===== src/rtl/jmb_mul_arb_if.sv =====
// ---------------------------------------------------------------------------
// jmb_mul_arb_if
// Bundle of request/result signals between multiply clients and the shared
// multiplier arbiter jmb_mul_arb.
//   req_valid [NUM_REQ]    per-requester operand pair valid
//   req_a     [16*NUM_REQ] packed multiplicands, requester i at [16i+15:16i]
//   req_b     [16*NUM_REQ] packed multipliers, same packing
//   req_ready [NUM_REQ]    one-hot accept back to the requesters
//   res_valid              product valid
//   res_id    [ID_W]       requester that owns res_prod
//   res_prod  [32]         unsigned product
//   res_ready              consumer accepts the product
//   busy                   arbiter is not idle
// master: client/consumer side; slave: the arbiter.
// ---------------------------------------------------------------------------
interface jmb_mul_arb_if #(
    parameter int NUM_REQ = 4,
    parameter int ID_W    = 2
);
    logic [NUM_REQ-1:0]    req_valid;
    logic [16*NUM_REQ-1:0] req_a;
    logic [16*NUM_REQ-1:0] req_b;
    logic [NUM_REQ-1:0]    req_ready;
    logic                  res_valid;
    logic [ID_W-1:0]       res_id;
    logic [31:0]           res_prod;
    logic                  res_ready;
    logic                  busy;

    modport master (
        output req_valid, req_a, req_b, res_ready,
        input  req_ready, res_valid, res_id, res_prod, busy
    );

    modport slave (
        input  req_valid, req_a, req_b, res_ready,
        output req_ready, res_valid, res_id, res_prod, busy
    );
endinterface


===== src/rtl/jmb_mul_arb.sv =====
// ---------------------------------------------------------------------------
// jmb_mul2 / jmb_mul_arb
// jmb_mul2: shared 16x16 unsigned combinational multiplier.
//   a_i, b_i [16] operands; p_o [32] full-width product.
// jmb_mul_arb: round-robin arbiter that time-shares one jmb_mul2 among
// NUM_REQ requesters. One operand pair is accepted at a time, held stable on
// the multiplier for MUL_LAT cycles (multicycle path), and the product is
// returned tagged with the requester ID on a backpressured result port.
//   clk    rising-edge clock
//   rst_n  asynchronous active-low reset
//   bus    jmb_mul_arb_if.slave (request, result and busy signals)
// ---------------------------------------------------------------------------
module jmb_mul2 (
    input  logic [15:0] a_i,
    input  logic [15:0] b_i,
    output logic [31:0] p_o
);
    assign p_o = 32'(a_i) * 32'(b_i);
endmodule

module jmb_mul_arb #(
    parameter int NUM_REQ = 4,
    parameter int ID_W    = 2,
    parameter int MUL_LAT = 1
) (
    input  logic            clk,
    input  logic            rst_n,
    jmb_mul_arb_if.slave    bus
);
    localparam int CNT_W = (MUL_LAT > 1) ? $clog2(MUL_LAT) : 1;
    // Request vector padded to the full ID range so an ID_W-bit index is exact.
    localparam int NSLOT = 1 << ID_W;

    localparam logic [1:0] S_IDLE = 2'd0;
    localparam logic [1:0] S_BUSY = 2'd1;
    localparam logic [1:0] S_DONE = 2'd2;

    logic [1:0]       state_q,     state_d;
    logic [CNT_W-1:0] cnt_q,       cnt_d;
    logic [ID_W-1:0]  last_q,      last_d;
    logic [ID_W-1:0]  id_q,        id_d;
    logic [15:0]      a_q,         a_d;
    logic [15:0]      b_q,         b_d;
    logic             res_valid_q, res_valid_d;
    logic [ID_W-1:0]  res_id_q,    res_id_d;
    logic [31:0]      res_prod_q,  res_prod_d;

    logic [NSLOT-1:0] vld_ext;
    logic [NSLOT-1:0] ready_ext;
    logic             any_req;
    logic [ID_W-1:0]  winner;
    logic [31:0]      prod;

    // First set request strictly after 'last', wrapping at NUM_REQ.
    function automatic logic [ID_W-1:0] rr_pick(
        input logic [NSLOT-1:0] vld,
        input logic [ID_W-1:0]  last
    );
        logic [ID_W-1:0] idx;
        logic [ID_W-1:0] pick;
        logic            found;
        idx   = last;
        pick  = '0;
        found = 1'b0;
        for (int k = 0; k < NUM_REQ; k++) begin
            idx = (idx == ID_W'(NUM_REQ - 1)) ? '0 : idx + ID_W'(1);
            if (!found && vld[idx]) begin
                pick  = idx;
                found = 1'b1;
            end
        end
        return pick;
    endfunction

    always_comb begin
        vld_ext              = '0;
        vld_ext[NUM_REQ-1:0] = bus.req_valid;
    end

    assign any_req = |bus.req_valid;
    assign winner  = rr_pick(vld_ext, last_q);

    // Grant is combinational in IDLE only; forced low while reset is asserted.
    always_comb begin
        ready_ext = '0;
        if (rst_n && (state_q == S_IDLE) && any_req) begin
            ready_ext[winner] = 1'b1;
        end
    end

    assign bus.req_ready = ready_ext[NUM_REQ-1:0];

    // Latched operands drive the multiplier for the whole BUSY period.
    jmb_mul2 u_mul (
        .a_i (a_q),
        .b_i (b_q),
        .p_o (prod)
    );

    always_comb begin
        state_d     = state_q;
        cnt_d       = cnt_q;
        last_d      = last_q;
        id_d        = id_q;
        a_d         = a_q;
        b_d         = b_q;
        res_valid_d = res_valid_q;
        res_id_d    = res_id_q;
        res_prod_d  = res_prod_q;

        case (state_q)
            S_IDLE: begin
                if (any_req) begin
                    a_d     = bus.req_a[winner*16 +: 16];
                    b_d     = bus.req_b[winner*16 +: 16];
                    id_d    = winner;
                    last_d  = winner;
                    cnt_d   = CNT_W'(MUL_LAT - 1);
                    state_d = S_BUSY;
                end
            end
            S_BUSY: begin
                if (cnt_q == '0) begin
                    res_prod_d  = prod;
                    res_id_d    = id_q;
                    res_valid_d = 1'b1;
                    state_d     = S_DONE;
                end else begin
                    cnt_d = cnt_q - CNT_W'(1);
                end
            end
            S_DONE: begin
                // Result fields stay as they are after acceptance.
                if (bus.res_ready) begin
                    res_valid_d = 1'b0;
                    state_d     = S_IDLE;
                end
            end
            default: begin
                state_d = S_IDLE;
            end
        endcase
    end

    always_ff @(posedge clk or negedge rst_n) begin
        if (!rst_n) begin
            state_q     <= S_IDLE;
            cnt_q       <= '0;
            last_q      <= ID_W'(NUM_REQ - 1);
            id_q        <= '0;
            a_q         <= '0;
            b_q         <= '0;
            res_valid_q <= 1'b0;
            res_id_q    <= '0;
            res_prod_q  <= '0;
        end else begin
            state_q     <= state_d;
            cnt_q       <= cnt_d;
            last_q      <= last_d;
            id_q        <= id_d;
            a_q         <= a_d;
            b_q         <= b_d;
            res_valid_q <= res_valid_d;
            res_id_q    <= res_id_d;
            res_prod_q  <= res_prod_d;
        end
    end

    assign bus.res_valid = res_valid_q;
    assign bus.res_id    = res_id_q;
    assign bus.res_prod  = res_prod_q;
    assign bus.busy      = (state_q != S_IDLE);
endmodule


===== src/flat_wrapper.sv =====
// flat-port wrapper written by rule: the top's interface ports become plain ports
module jmb_mul_arb_flat 
#(
    parameter int NUM_REQ = 4,
    parameter int ID_W    = 2,
    parameter int MUL_LAT = 1
)
  (clk, rst_n, bus_req_valid, bus_req_a, bus_req_b, bus_res_ready, bus_req_ready, bus_res_valid, bus_res_id, bus_res_prod, bus_busy);
  jmb_mul_arb_if #(.NUM_REQ(NUM_REQ), .ID_W(ID_W)) bus_i ();
  input  logic clk;
  input  logic rst_n;
  input wire logic [$bits(bus_i.req_valid)-1:0] bus_req_valid;
  input wire logic [$bits(bus_i.req_a)-1:0] bus_req_a;
  input wire logic [$bits(bus_i.req_b)-1:0] bus_req_b;
  input wire logic [$bits(bus_i.res_ready)-1:0] bus_res_ready;
  output wire logic [$bits(bus_i.req_ready)-1:0] bus_req_ready;
  output wire logic [$bits(bus_i.res_valid)-1:0] bus_res_valid;
  output wire logic [$bits(bus_i.res_id)-1:0] bus_res_id;
  output wire logic [$bits(bus_i.res_prod)-1:0] bus_res_prod;
  output wire logic [$bits(bus_i.busy)-1:0] bus_busy;
  assign bus_i.req_valid = bus_req_valid;
  assign bus_i.req_a = bus_req_a;
  assign bus_i.req_b = bus_req_b;
  assign bus_i.res_ready = bus_res_ready;
  assign bus_req_ready = bus_i.req_ready;
  assign bus_res_valid = bus_i.res_valid;
  assign bus_res_id = bus_i.res_id;
  assign bus_res_prod = bus_i.res_prod;
  assign bus_busy = bus_i.busy;
  jmb_mul_arb #(.NUM_REQ(NUM_REQ), .ID_W(ID_W), .MUL_LAT(MUL_LAT)) u_core (.clk(clk), .rst_n(rst_n), .bus(bus_i));
endmodule

===== config.mk =====
export PLATFORM = asap7
export DESIGN_NAME = jmb_mul_arb_flat
export DESIGN_NICKNAME = d
export VERILOG_FILES = /design/src/rtl/jmb_mul_arb_if.sv /design/src/rtl/jmb_mul_arb.sv /design/src/flat_wrapper.sv
export SDC_FILE = /design/constraint.sdc
export NUM_CORES = 1
export LEC_CHECK = 0
export ABC_AREA = 1
export BUFFER_PORTS_ARGS = -buffer_cell BUFx2_ASAP7_75t_R
export CAP_MARGIN = 40
export CORE_MARGIN = 3
export CORE_UTILIZATION = 55
export CORNER = TC
export DETAILED_ROUTE_END_ITERATION = 16
export PLACE_DENSITY_LB_ADDON = 0.25
export SYNTH_ARGS = -nofsm -noshare
export SYNTH_HDL_FRONTEND = slang
export SYNTH_SLANG_ARGS = --single-unit

===== constraint.sdc =====
# times in ps, capacitances in fF
create_clock -name clk -period 1100 [get_ports clk]
set_input_delay 220 -clock clk [delete_from_list [all_inputs] [get_ports clk]]
set_output_delay 220 -clock clk [all_outputs]
set_load 1 [all_outputs]

* After elaboration in Yosys (flattened, before gate mapping)
Index checks and enable logic that the tools add are counted.
** Word-level totals
- Register bits :: 74
- Input port bits :: 135
- Output and inout bits :: 40
- Word-level logic and storage cells :: 84
** Cells by class
- Add/sub/neg operators :: 5
- Multiply operators :: 1
- Magnitude comparators :: 6
- Equal/unequal tests :: 9
- Shift-type cells :: 2
- Mux-type cells :: 32
- Bitwise gates (word level) :: 1
- Reduce and logical (&&, ||, !) cells :: 19
** Operator list (count)
- 64-bit by 7-bit indexed part select with 16-bit output :: 2
- 16-bit by 16-bit multiplier with 32-bit output :: 1
- 2-bit 2-to-1 mux :: 11
- 2-bit by 3-bit < comparator with 1-bit output (second input constant) :: 5
- 1-bit 2-to-1 mux :: 12
- 2-bit == test (second input constant) :: 5
- 2-bit by 1-bit adder with 2-bit output (second input constant) :: 4
- 1-bit binary-select mux with 2-bit select :: 4
- 1-bit logical AND :: 6
- 2-bit one-hot mux with 3 select lines :: 1
- 2-bit AND reduction :: 3
- 3-bit AND reduction :: 2
- 2-bit nonzero test :: 3
- 4-bit 2-to-1 mux :: 1
- 2-bit != test (second input constant) :: 2
- 1-bit one-hot mux with 2 select lines :: 2
- 4-bit OR reduction :: 1
- 1-bit logical NOT :: 3
- 1-bit demux with 2-bit select :: 1
- 2-bit by 1-bit == test with 1-bit output (second input constant) :: 1
- 2-bit by 1-bit >= comparator with 1-bit output (second input constant) :: 1
- 2-bit logical NOT :: 1
- 2-bit by 1-bit != test with 1-bit output (second input constant) :: 1
- 1-bit NOT :: 1
- 1-bit subtractor (second input constant) :: 1

* Longest topological paths before layout
Gate-level depths: netlist of run 1.
- Word-level depth :: 19
- Gate-level depth with buffers :: 27
- Gate-level depth less buffers :: 25

* Cells and area by module
Synthesis of run 1 repeated with hierarchy kept, for this count alone.
** Second synthesis, totals
- Cell total of the unflattened synthesis :: 1891
- Area total of the unflattened synthesis :: 206.584 um^2
** Modules (own cells, without submodules)
- jmb_mul2 :: times used 1, cells each 1268, area each 129.529 um^2, seq. area each 0.000 um^2
- jmb_mul_arb :: times used 1, cells each 623, area each 77.055 um^2, seq. area each 27.673 um^2

* Worst setup path after synthesis of run 1
OpenSTA, ideal clock, no wires.
- Path kind :: register -> register
- Start :: reg u_core.a_q[14]
- End :: reg u_core.res_prod_q[30] (netlist: u_core.bus.res_prod[30])
- Library setup time :: 27.9 ps
- Data arrival time :: 763.4 ps
- Required time :: 1072.1 ps
- Slack :: 308.7 ps
- Stages on the path, launching flop included :: 27
- Buffers on the path :: 2
- Clock period less this slack :: 791.3 ps
- Cells stage by stage :: DFFASRHQNx1 BUFx3 BUFx2 NOR2x1 FAx1 INVx1 FAx1 INVx1 FAx1 INVx1 FAx1 INVx1 FAx1 INVx1 FAx1 XNOR2x2 INVx1 AND2x2 AOI21x1 OAI21x1 AOI21x1 OAI21x1 AOI21x1 NOR2x1 NOR2x1 XNOR2x2 OAI21x1
** On the way
- Cells in the longest elaborated chain, start to end :: 1
** Ends and longest elaborated chain
- start, declared :: RTL line jmb_mul_arb.sv:42 : logic [15:0] a_q, a_d;
- start signal, assigned :: RTL line jmb_mul_arb.sv:151 : a_q <= '0;
- start signal, assigned :: RTL line jmb_mul_arb.sv:161 : a_q <= a_d;
- 16-bit by 16-bit multiplier with 32-bit output :: RTL line jmb_mul_arb.sv:18 : assign p_o = 32'(a_i) * 32'(b_i);
- end signal, assigned :: RTL line jmb_mul_arb.sv:165 : res_prod_q <= res_prod_d;
- end, declared :: RTL line jmb_mul_arb.sv:46 : logic [31:0] res_prod_q, res_prod_d;
No other way between the ends.
A chain may end at the register's enable or synchronous reset.

* Final worst setup path of run 1
- Start :: reg u_core.b_q[5]
- End :: reg u_core.res_prod_q[30] (netlist: u_core.bus.res_prod[30])
** On the way
- Cells in the longest elaborated chain, start to end :: 1
** Ends and longest elaborated chain
- start, declared :: RTL line jmb_mul_arb.sv:43 : logic [15:0] b_q, b_d;
- start signal, assigned :: RTL line jmb_mul_arb.sv:152 : b_q <= '0;
- start signal, assigned :: RTL line jmb_mul_arb.sv:162 : b_q <= b_d;
- 16-bit by 16-bit multiplier with 32-bit output :: RTL line jmb_mul_arb.sv:18
No other way between the ends.

==> flow_metrics.tcl, run 1 <==
set metrics [dict create \
    status "completed" \
    endpoint_kind "register" \
    worst-setup-path-type "register to register" \
    tightestPinTransition_ps 215 \
    antenna_left 0 \
    start_util_pct 56.2 \
    max_freq_mhz 1100 \
    yosys.area.top_type_share_pct 19.5 \
    grt_pass1_vias 13300 \
    io_buffers 174 \
    path_delay_family "adder cells" \
    die_y_um 25.0 \
    ys_seq_elements 73 \
    fill_cells 2066 \
    slowest_stage "DFFASRHQNx1" \
    rows 69 \
    place_inst 2141 \
    vias_per_cell 6.30 \
    synth_xor_area_share_pct 9.56 \
    reg2reg_depth 24 \
    report.final.slew_viol_count 0 \
    grtUsagem4_pct 6.72 \
    drc_errors 0 \
    layout_min_cycle_time_ps 912 \
    synth_most_common_cell "INVx1" \
    synth_fa_ha_area_share_pct 19.5 \
    gr-total-overflow 0 \
    core-area_um2 352 \
    worstPathArrival_ps 959 \
    hold_buffers 0 \
    h-tree-depth 3 \
    critical_path_buf_inv_count 6 \
    grt.total_usage_pct 8.39 \
    clockRootBuffer "BUFx4" \
    wl_per_cell_um 1.95 \
    crit_chain "INVx1 -> NAND2x1 -> FAx1 -> FAx1 -> INVx1 -> FAx1 -> INVx1 -> FAx1 -> INVx1 -> FAx1 -> INVx1 -> FAx1 -> XNOR2x2 -> INVx1 -> AND2x2 -> AOI21x1 -> OAI21x1 -> AOI21x1 -> OAI21x1 -> AOI21x1 -> NOR2x1 -> NOR2x1 -> XNOR2x2 -> OAI21x1" \
    grt_pass1_wl_um 6790 \
    path_depth 24 \
    crit_fanout 16 \
    synth_ff_type "DFFASRHQNx1" \
    worst_clock_skew_ps 4.91 \
    hold_ws_ps 57.3 \
    cts_resized 0 \
    synth_comb_area_leader "simple AND/OR/NAND/NOR gates" \
    hpwl_um 3690 \
    numCtsBuffers 9 \
    seqCellArea_um2 27.7 \
    area_growth_pct 8.68 \
    seq_area_frac_synth_pct 14.0 \
    max_slew_margin_pct 32.8 \
    die_x_um 25.0 \
    gp_congestion 0.602 \
    drive_above_1_share_pct 21.2 \
    stdcell_count 2157 \
    cts_setup_buffers 0 \
    critPathRequiredTime_ps 1147 \
    clock_latency_ps 67 \
    fin_tns_setup_ps 0 \
    synth-compound-area-share_pct 13.4 \
    utilization_pct 61.1 \
    holdCritPathClass "register to register" \
    ys_types 35 \
    synth_cells 1833 \
    rsz0062_at_grt "no" \
    ys_warn_count 1 \
    pin_count 175 \
    grt_start_max_net_pins 52 \
    r2r_setup_slack_ps 188 \
    async_reset_ff_share_pct 100 \
    cts_sinks 73 \
    dr.pass1.iters 4 \
    yosys-top-cells-count "INVx1 (431), NOR2x1 (381), FAx1 (189)" \
    synth.area.top_cells "FAx1 (19%), NOR2x1 (17%), DFFASRHQNx1 (14%)" \
    top_usage_layer "M2" \
    final.period_utilization_pct 82.9 \
    start_kind "register" \
    multi_input_area_um2 144 \
    clk_path_buf_depth 2 \
    netlist_area_um2 198 \
    rr_endpoint "u_core.bus.res_prod[30]$_DFFE_PN0P_" \
    cp-startpoint "u_core.b_q[5]$_DFFE_PN0P_" \
    routed_wl_um 4200 \
    dieArea_um2 624 \
    grt_use_m2_pct 17.7 \
    setup_viol 0 \
    vias 13600 \
    synth_top_area_cell "FAx1" \
    postSynthAreaPerCell_um2 0.108 \
    endpoint "u_core.bus.res_prod[30]$_DFFE_PN0P_" \
    num-nets-final 2339 \
    finalHoldViolations 0 \
    drt_iter0_markers 297 \
    synth-simple-area-share_pct 30.1 \
    drv_cap 0 \
    use_m3_pct 15.6 \
    slowest_delay_ps 134 \
    clkTransAtPathRegs_ps 27 \
    cts_tree "done" \
    timing.rr.start "u_core.b_q[5]$_DFFE_PN0P_" \
    antenna_cells 0 \
]
## area by class of cell
type	instances	area share [%]
tap	138	1.87
clock inverter	3	0.115
clock buffer	12	0.711
sequential	73	12.9
inverter	437	8.93
tie	73	1.48
timing repair buffer	196	7.28
multi-input combinational	1225	66.8
## through the flow
step	area [um^2]	setup WS, ps
floorplan	201	309
global placement	212	201
detailed placement	213	186
CTS	215	189
global route	215	134
finish	215	188
## placed cells by master (no fill, tap or decap), types with 4 or more instances in the layout
| master | n |
|---|---|
| TIEHIx1 | 73 |
| FAx1 | 189 |
| AND4x1 | 4 |
| BUFx3 | 19 |
| AND3x1 | 13 |
| BUFx4 | 9 |
| INVx1 | 431 |
| AND2x2 | 69 |
| INVx2 | 5 |
| XNOR2x2 | 15 |
| BUFx2 | 174 |
| OR2x2 | 4 |
| XOR2x2 | 102 |
| OAI21x1 | 32 |
| DFFASRHQNx1 | 73 |
| AOI21x1 | 116 |
| NOR2x1 | 381 |
| NAND3x1 | 4 |
| OR3x1 | 9 |
| AO32x1 | 5 |
| OA21x2 | 17 |
| AO21x1 | 66 |
| NOR3x1 | 4 |
| NAND2x1 | 183 |
## sequential cells by signal (all words and copies together) (netlist names)
| register | cells |
|---|---|
| u_core.state_q | 2 |
| u_core.bus.res_valid | 1 |
| u_core.a_q | 16 |
| u_core.b_q | 16 |
| u_core.id_q | 2 |
| u_core.bus.res_prod | 32 |
| u_core.last_q | 2 |
| u_core.bus.res_id | 2 |
## worst min-delay path by stage
stage | startpoint | endpoint | slack (ps) | cells past startpoint
2_1_floorplan | u_core.bus.res_prod[1]$_DFFE_PN0P_ | u_core.bus.res_prod[1]$_DFFE_PN0P_ | 55 | 1
3_3_place_gp | u_core.bus.res_valid$_DFFE_PN0P_ | u_core.bus.res_valid$_DFFE_PN0P_ | 57 | 1
3_5_place_dp | u_core.bus.res_valid$_DFFE_PN0P_ | u_core.bus.res_valid$_DFFE_PN0P_ | 58 | 1
4_1_cts | u_core.bus.res_valid$_DFFE_PN0P_ | u_core.bus.res_valid$_DFFE_PN0P_ | 58 | 1
5_1_grt | u_core.bus.res_prod[2]$_DFFE_PN0P_ | u_core.bus.res_prod[2]$_DFFE_PN0P_ | 59 | 1
6_report | u_core.bus.res_valid$_DFFE_PN0P_ | u_core.bus.res_valid$_DFFE_PN0P_ | 57 | 1
## metal layers
| layer | wire (um) | up-vias |
|---|---|---|
| M1 | - | 5184 |
| M2 | 1380 | 7429 |
| M3 | 1880 | 899 |
| M4 | 872 | 79 |
| M5 | 71 | 0 |
| M6 | 0 | 0 |
| M7 | 0 | - |
## worst reg2reg max path: stages, from the launching register on
cell and delay [ps]:
DFFASRHQNx1 134, INVx1 55, NAND2x1 32, FAx1 72, FAx1 50, INVx1 21, FAx1 58, INVx1 19
FAx1 49, INVx1 24, FAx1 43, INVx1 20, FAx1 72, XNOR2x2 40, INVx1 15, AND2x2 27
AOI21x1 18, OAI21x1 14, AOI21x1 15, OAI21x1 19, AOI21x1 21, NOR2x1 17, NOR2x1 13, XNOR2x2 36
OAI21x1 12
## cell families after synthesis
kind of cell / count (synthesis)
AOI/OAI and AO/OA: 244
and+or+nand+nor: 673
DFF: 73
adders and majority gates: 190
buffers and inverters: 534
xor gates and xnor gates: 118
other: 1
Power of run 1 is not shown: default switching activity piles up to over one toggle a cycle in this logic, so the estimate is an artifact.
==> run 2: changes to the inputs <==
Clock period 1100 ps to 920 ps, I/O delays scaled along.
==> flow_metrics.tcl, run 2 (synthesized netlist as in run 1, its figures left out) <==
set metrics [dict create \
    wl_per_cell_um 1.91 \
    rsz0062_at_grt "no" \
    start_util_pct 56.2 \
    start_kind "register" \
    dr.pass1.iters 4 \
    largest_reg_flops 32 \
    rows 69 \
    antenna_cells 0 \
    cts_setup_buffers 0 \
    utilization_pct 61.5 \
    vias_per_cell 6.26 \
    area_growth_pct 9.27 \
    die_x_um 25.0 \
    io_buffers 174 \
    max_slew_margin_pct 41.4 \
    grt_pass1_wl_um 6770 \
    hpwl_um 3690 \
    numCtsBuffers 9 \
    finalHoldViolations 0 \
    drt_iter0_markers 248 \
    clockRootBuffer "BUFx4" \
    dieArea_um2 624 \
    final_cell_mix "INVx1 (431), NOR2x1 (381), FAx1 (189)" \
    endpoint_kind "register" \
    die_y_um 25.0 \
    grt_pass1_vias 13300 \
    layout_min_cycle_time_ps 840 \
    num-nets-final 2357 \
    holdCritPathClass "register to register" \
    worstPathArrival_ps 888 \
    crit_fanout 7 \
    worst_clock_skew_ps 5.63 \
    routed_wl_um 4150 \
    cts_resized 0 \
    critPathRequiredTime_ps 968 \
    status "completed" \
    hold_ws_ps 56.6 \
    final.period_utilization_pct 91.3 \
    clkTransAtPathRegs_ps 28 \
    report.final.slew_viol_count 0 \
    drive_above_1_share_pct 21.9 \
    h-tree-depth 3 \
    max_freq_mhz 1190 \
    tightestPinTransition_ps 188 \
    core-area_um2 352 \
    hold_buffers 0 \
    cts_tree "done" \
    clock_latency_ps 69 \
    grt_start_max_net_pins 52 \
    cts_sinks 73 \
    final_common_cell "INVx1" \
    setup_viol 0 \
    drc_errors 0 \
    pin_count 175 \
    clk_path_buf_depth 2 \
    grt.total_usage_pct 8.34 \
    worst-setup-path-type "register to register" \
    gp_congestion 0.604 \
    fin_tns_setup_ps 0 \
    vias 13600 \
    drv_cap 0 \
    gr-total-overflow 0 \
    antenna_left 0 \
]
run 2: worst paths after layout:
path,startpoint,endpoint,slack [ps],cells past startpoint
worst max register to register,u_core.a_q[6]$_DFFE_PN0P_,u_core.bus.res_prod[30]$_DFFE_PN0P_,80,24
worst min register to register,u_core.bus.res_valid$_DFFE_PN0P_,u_core.bus.res_valid$_DFFE_PN0P_,57,1
max in group asynchronous,rst_n,u_core.last_q[1]$_DFFE_PN1P_,624,2
worst max-delay path,u_core.a_q[6]$_DFFE_PN0P_,u_core.bus.res_prod[30]$_DFFE_PN0P_,80,24
worst min-delay path,u_core.bus.res_valid$_DFFE_PN0P_,u_core.bus.res_valid$_DFFE_PN0P_,57,1
min in group asynchronous,rst_n,u_core.bus.res_valid$_DFFE_PN0P_,129,1
run 2: area by class of cell:
class                           count  area [um^2]
Clock inverter                      5        0.467
Tap cell                          138         4.02
Sequential cell                    73         27.7
Multi-Input combinational cell   1225          144
Tie cell                           73         3.19
Fill cell                        2086          136
Clock buffer                       11         1.20
Inverter                          437         19.2
Timing Repair Buffer              214         16.9
run 2: per-stage QoR:
step           cells  area, um^2  setup slack (ps)
2_1_floorplan   1905         201               129
3_3_place_gp    2158         214              95.1
3_5_place_dp    2160         215              85.0
4_1_cts         2176         216              85.5
5_1_grt         2176         216              36.0
6_report        2176         216              80.3
run 2: routing by layer:
layer / global-route usage (%) / vias to the layer above / wire (um)
M1: - / 5220 / -
M2: 17.6 / 7382 / 1320
M3: 15.4 / 940 / 1860
M4: 6.67 / 84 / 885
M5: 1.38 / 2 / 83
M6: 0 / 2 / 0
M7: 0 / - / 0
run 2: critical path: stages (launching register included):
cell         delay, ps
DFFASRHQNx1         95
INVx1               35
NAND2x1             28
FAx1                70
FAx1                52
INVx1               22
FAx1                45
INVx1               22
FAx1                48
INVx1               22
FAx1                43
INVx1               20
FAx1                71
XNOR2x2             39
INVx1               15
AND2x2              27
AOI21x1             18
OAI21x1             13
AOI21x1             15
OAI21x1             19
AOI21x1             20
NOR2x1              17
NOR2x1              13
XNOR2x2             36
OAI21x1             11
Power of run 2 is left out for the same reason.
==> run 3: changes to the inputs <==
Settings changed: SYNTH_HIERARCHICAL set to 1, SYNTH_MINIMUM_KEEP_SIZE set to 0.
==> flow_metrics.tcl, run 3 <==
set metrics [dict create \
    synth.area.top_cells "FAx1 (19%), DFFASRHQNx1 (13%), AND2x2 (12%)" \
    cts_sinks 73 \
    area_growth_pct 9.08 \
    start_kind "register" \
    synth_cells 1891 \
    netlist_area_um2 207 \
    crit_fanout 18 \
    critPathRequiredTime_ps 971 \
    synth_ff_type "DFFASRHQNx1" \
    finalHoldViolations 0 \
    postSynthAreaPerCell_um2 0.109 \
    final.period_utilization_pct 95.9 \
    dieArea_um2 644 \
    min_from "u_core/bus.res_valid$_DFFE_PN0P_" \
    yosys.area.top_type_share_pct 18.6 \
    grt.total_usage_pct 8.19 \
    drc_errors 0 \
    r2r_setup_slack_ps 37 \
    wl_per_cell_um 1.89 \
    ys_types 38 \
    worst-setup-path-type "register to register" \
    die_y_um 25.4 \
    cts_resized 0 \
    hold_buffers 0 \
    status "completed" \
    gp_congestion 0.570 \
    clock_latency_ps 68 \
    drv_cap 0 \
    final_common_cell "INVx1" \
    h-tree-depth 3 \
    worstPathArrival_ps 934 \
    drive_above_1_share_pct 31.4 \
    drt_iter0_markers 284 \
    tightestPinTransition_ps 224 \
    antenna_cells 0 \
    reg2reg_depth 24 \
    num-nets-final 2412 \
    final_cell_mix "INVx1 (454), AND2x2 (293), FAx1 (188)" \
    utilization_pct 61.7 \
    worst_clock_skew_ps 4.99 \
    rsz0062_at_grt "no" \
    timing.rr.start "u_core/a_q[5]$_DFFE_PN0P_" \
    max_freq_mhz 1130 \
    report.final.slew_viol_count 0 \
    synth_most_common_cell "INVx1" \
    clockRootBuffer "BUFx4" \
    routed_wl_um 4230 \
    hpwl_um 3750 \
    cts_setup_buffers 0 \
    core-area_um2 365 \
    grt_start_max_net_pins 45 \
    holdCritPathClass "register to register" \
    endpoint_kind "register" \
    gr-total-overflow 0 \
    rows 70 \
    vias 14200 \
    ys_seq_elements 73 \
    layout_min_cycle_time_ps 883 \
    numCtsBuffers 9 \
    start_util_pct 56.5 \
    async_reset_ff_share_pct 100 \
    grt_pass1_wl_um 7030 \
    antenna_left 0 \
    synth_top_area_cell "FAx1" \
    seq_area_frac_synth_pct 13.4 \
    io_buffers 174 \
    yosys-top-cells-count "INVx1 (454), AND2x2 (293), FAx1 (188)" \
    ys_warn_count 34 \
    clkTransAtPathRegs_ps 28 \
    largest_reg_flops 32 \
    clk_path_buf_depth 2 \
    pin_count 175 \
    fin_tns_setup_ps 0 \
    cts_tree "done" \
    cp-startpoint "u_core/a_q[5]$_DFFE_PN0P_" \
    grt_pass1_vias 14000 \
    dr.pass1.iters 4 \
    vias_per_cell 6.34 \
    die_x_um 25.4 \
    max_slew_margin_pct 29.9 \
    min_delay_path_depth 1 \
    setup_viol 0 \
]
[run 3: kinds of logic after synthesis]
| group | Yosys count | share of synthesized area (%) |
|---|---|---|
| buffers and inverters | 547 | 13.1 |
| AOI/OAI and AO/OA | 327 | 17.5 |
| and+or+nand+nor | 632 | 27.9 |
| other | 1 | 0.0212 |
| DFF | 73 | 13.4 |
| xor gates and xnor gates | 123 | 9.58 |
| adders and majority gates | 188 | 18.6 |
[run 3: path summary, 6_finish.rpt]
| check | to |
|---|---|
| min in group asynchronous | u_core/bus.res_prod[1]$_DFFE_PN0P_ |
| setup reg to reg | u_core/bus.res_prod[28]$_DFFE_PN0P_ |
| max in group asynchronous | u_core/bus.res_prod[22]$_DFFE_PN0P_ |
| hold / removal | u_core/bus.res_valid$_DFFE_PN0P_ |
| setup / recovery | u_core/bus.res_prod[28]$_DFFE_PN0P_ |
| hold reg to reg | u_core/bus.res_valid$_DFFE_PN0P_ |
[run 3: worst max-delay path: stages, from the launching register on]
cell and delay [ps]:
DFFASRHQNx1 62, INVx1 65, AND2x2 44, FAx1 45
INVx1 21, FAx1 43, INVx1 20, FAx1 59
INVx1 27, FAx1 42, INVx1 19, FAx1 52
INVx1 19, FAx1 70, XOR2x2 46, AND2x2 28
NAND2x1 21, OA21x2 30, INVx1 11, AOI21x1 18
OAI21x1 20, AO21x1 27, XOR2x2 32, AND3x1 24
AO21x1 17
[run 3: per-layer routing]
layer / routed length, um / GRT usage (%)
M3: 1880 / 15.0
M4: 793 / 5.90
M5: 56 / 1.07
M6: 0 / 0
M2: 1500 / 18.3
M7: 0 / 0
[run 3: stage by stage]
| stage | instances | hold WS [ps] | cell area (um^2) | setup WS, ps |
|---|---|---|---|---|
| after CTS | 2233 | 57.5 | 225 | 43.7 |
| after detailed placement | 2217 | 58.4 | 223 | 45.0 |
| after global placement | 2213 | 57.6 | 222 | 61.5 |
| after global routing | 2234 | 59.6 | 225 | 1.25 |
| final | 2234 | 56.9 | 225 | 37.4 |
| after floorplan | 1963 | 55.3 | 210 | 109 |
[run 3: final cells by class]
cell class | instances | area (um^2)
multi-input combinational | 1270 | 152
fill | 2091 | 140
sequential | 73 | 27.7
inverter | 457 | 20.0
timing repair buffer | 205 | 16.7
tap | 140 | 4.08
tie | 73 | 3.19
clock buffer | 9 | 0.919
clock inverter | 7 | 0.860
Power of run 3 is left out for the same reason.
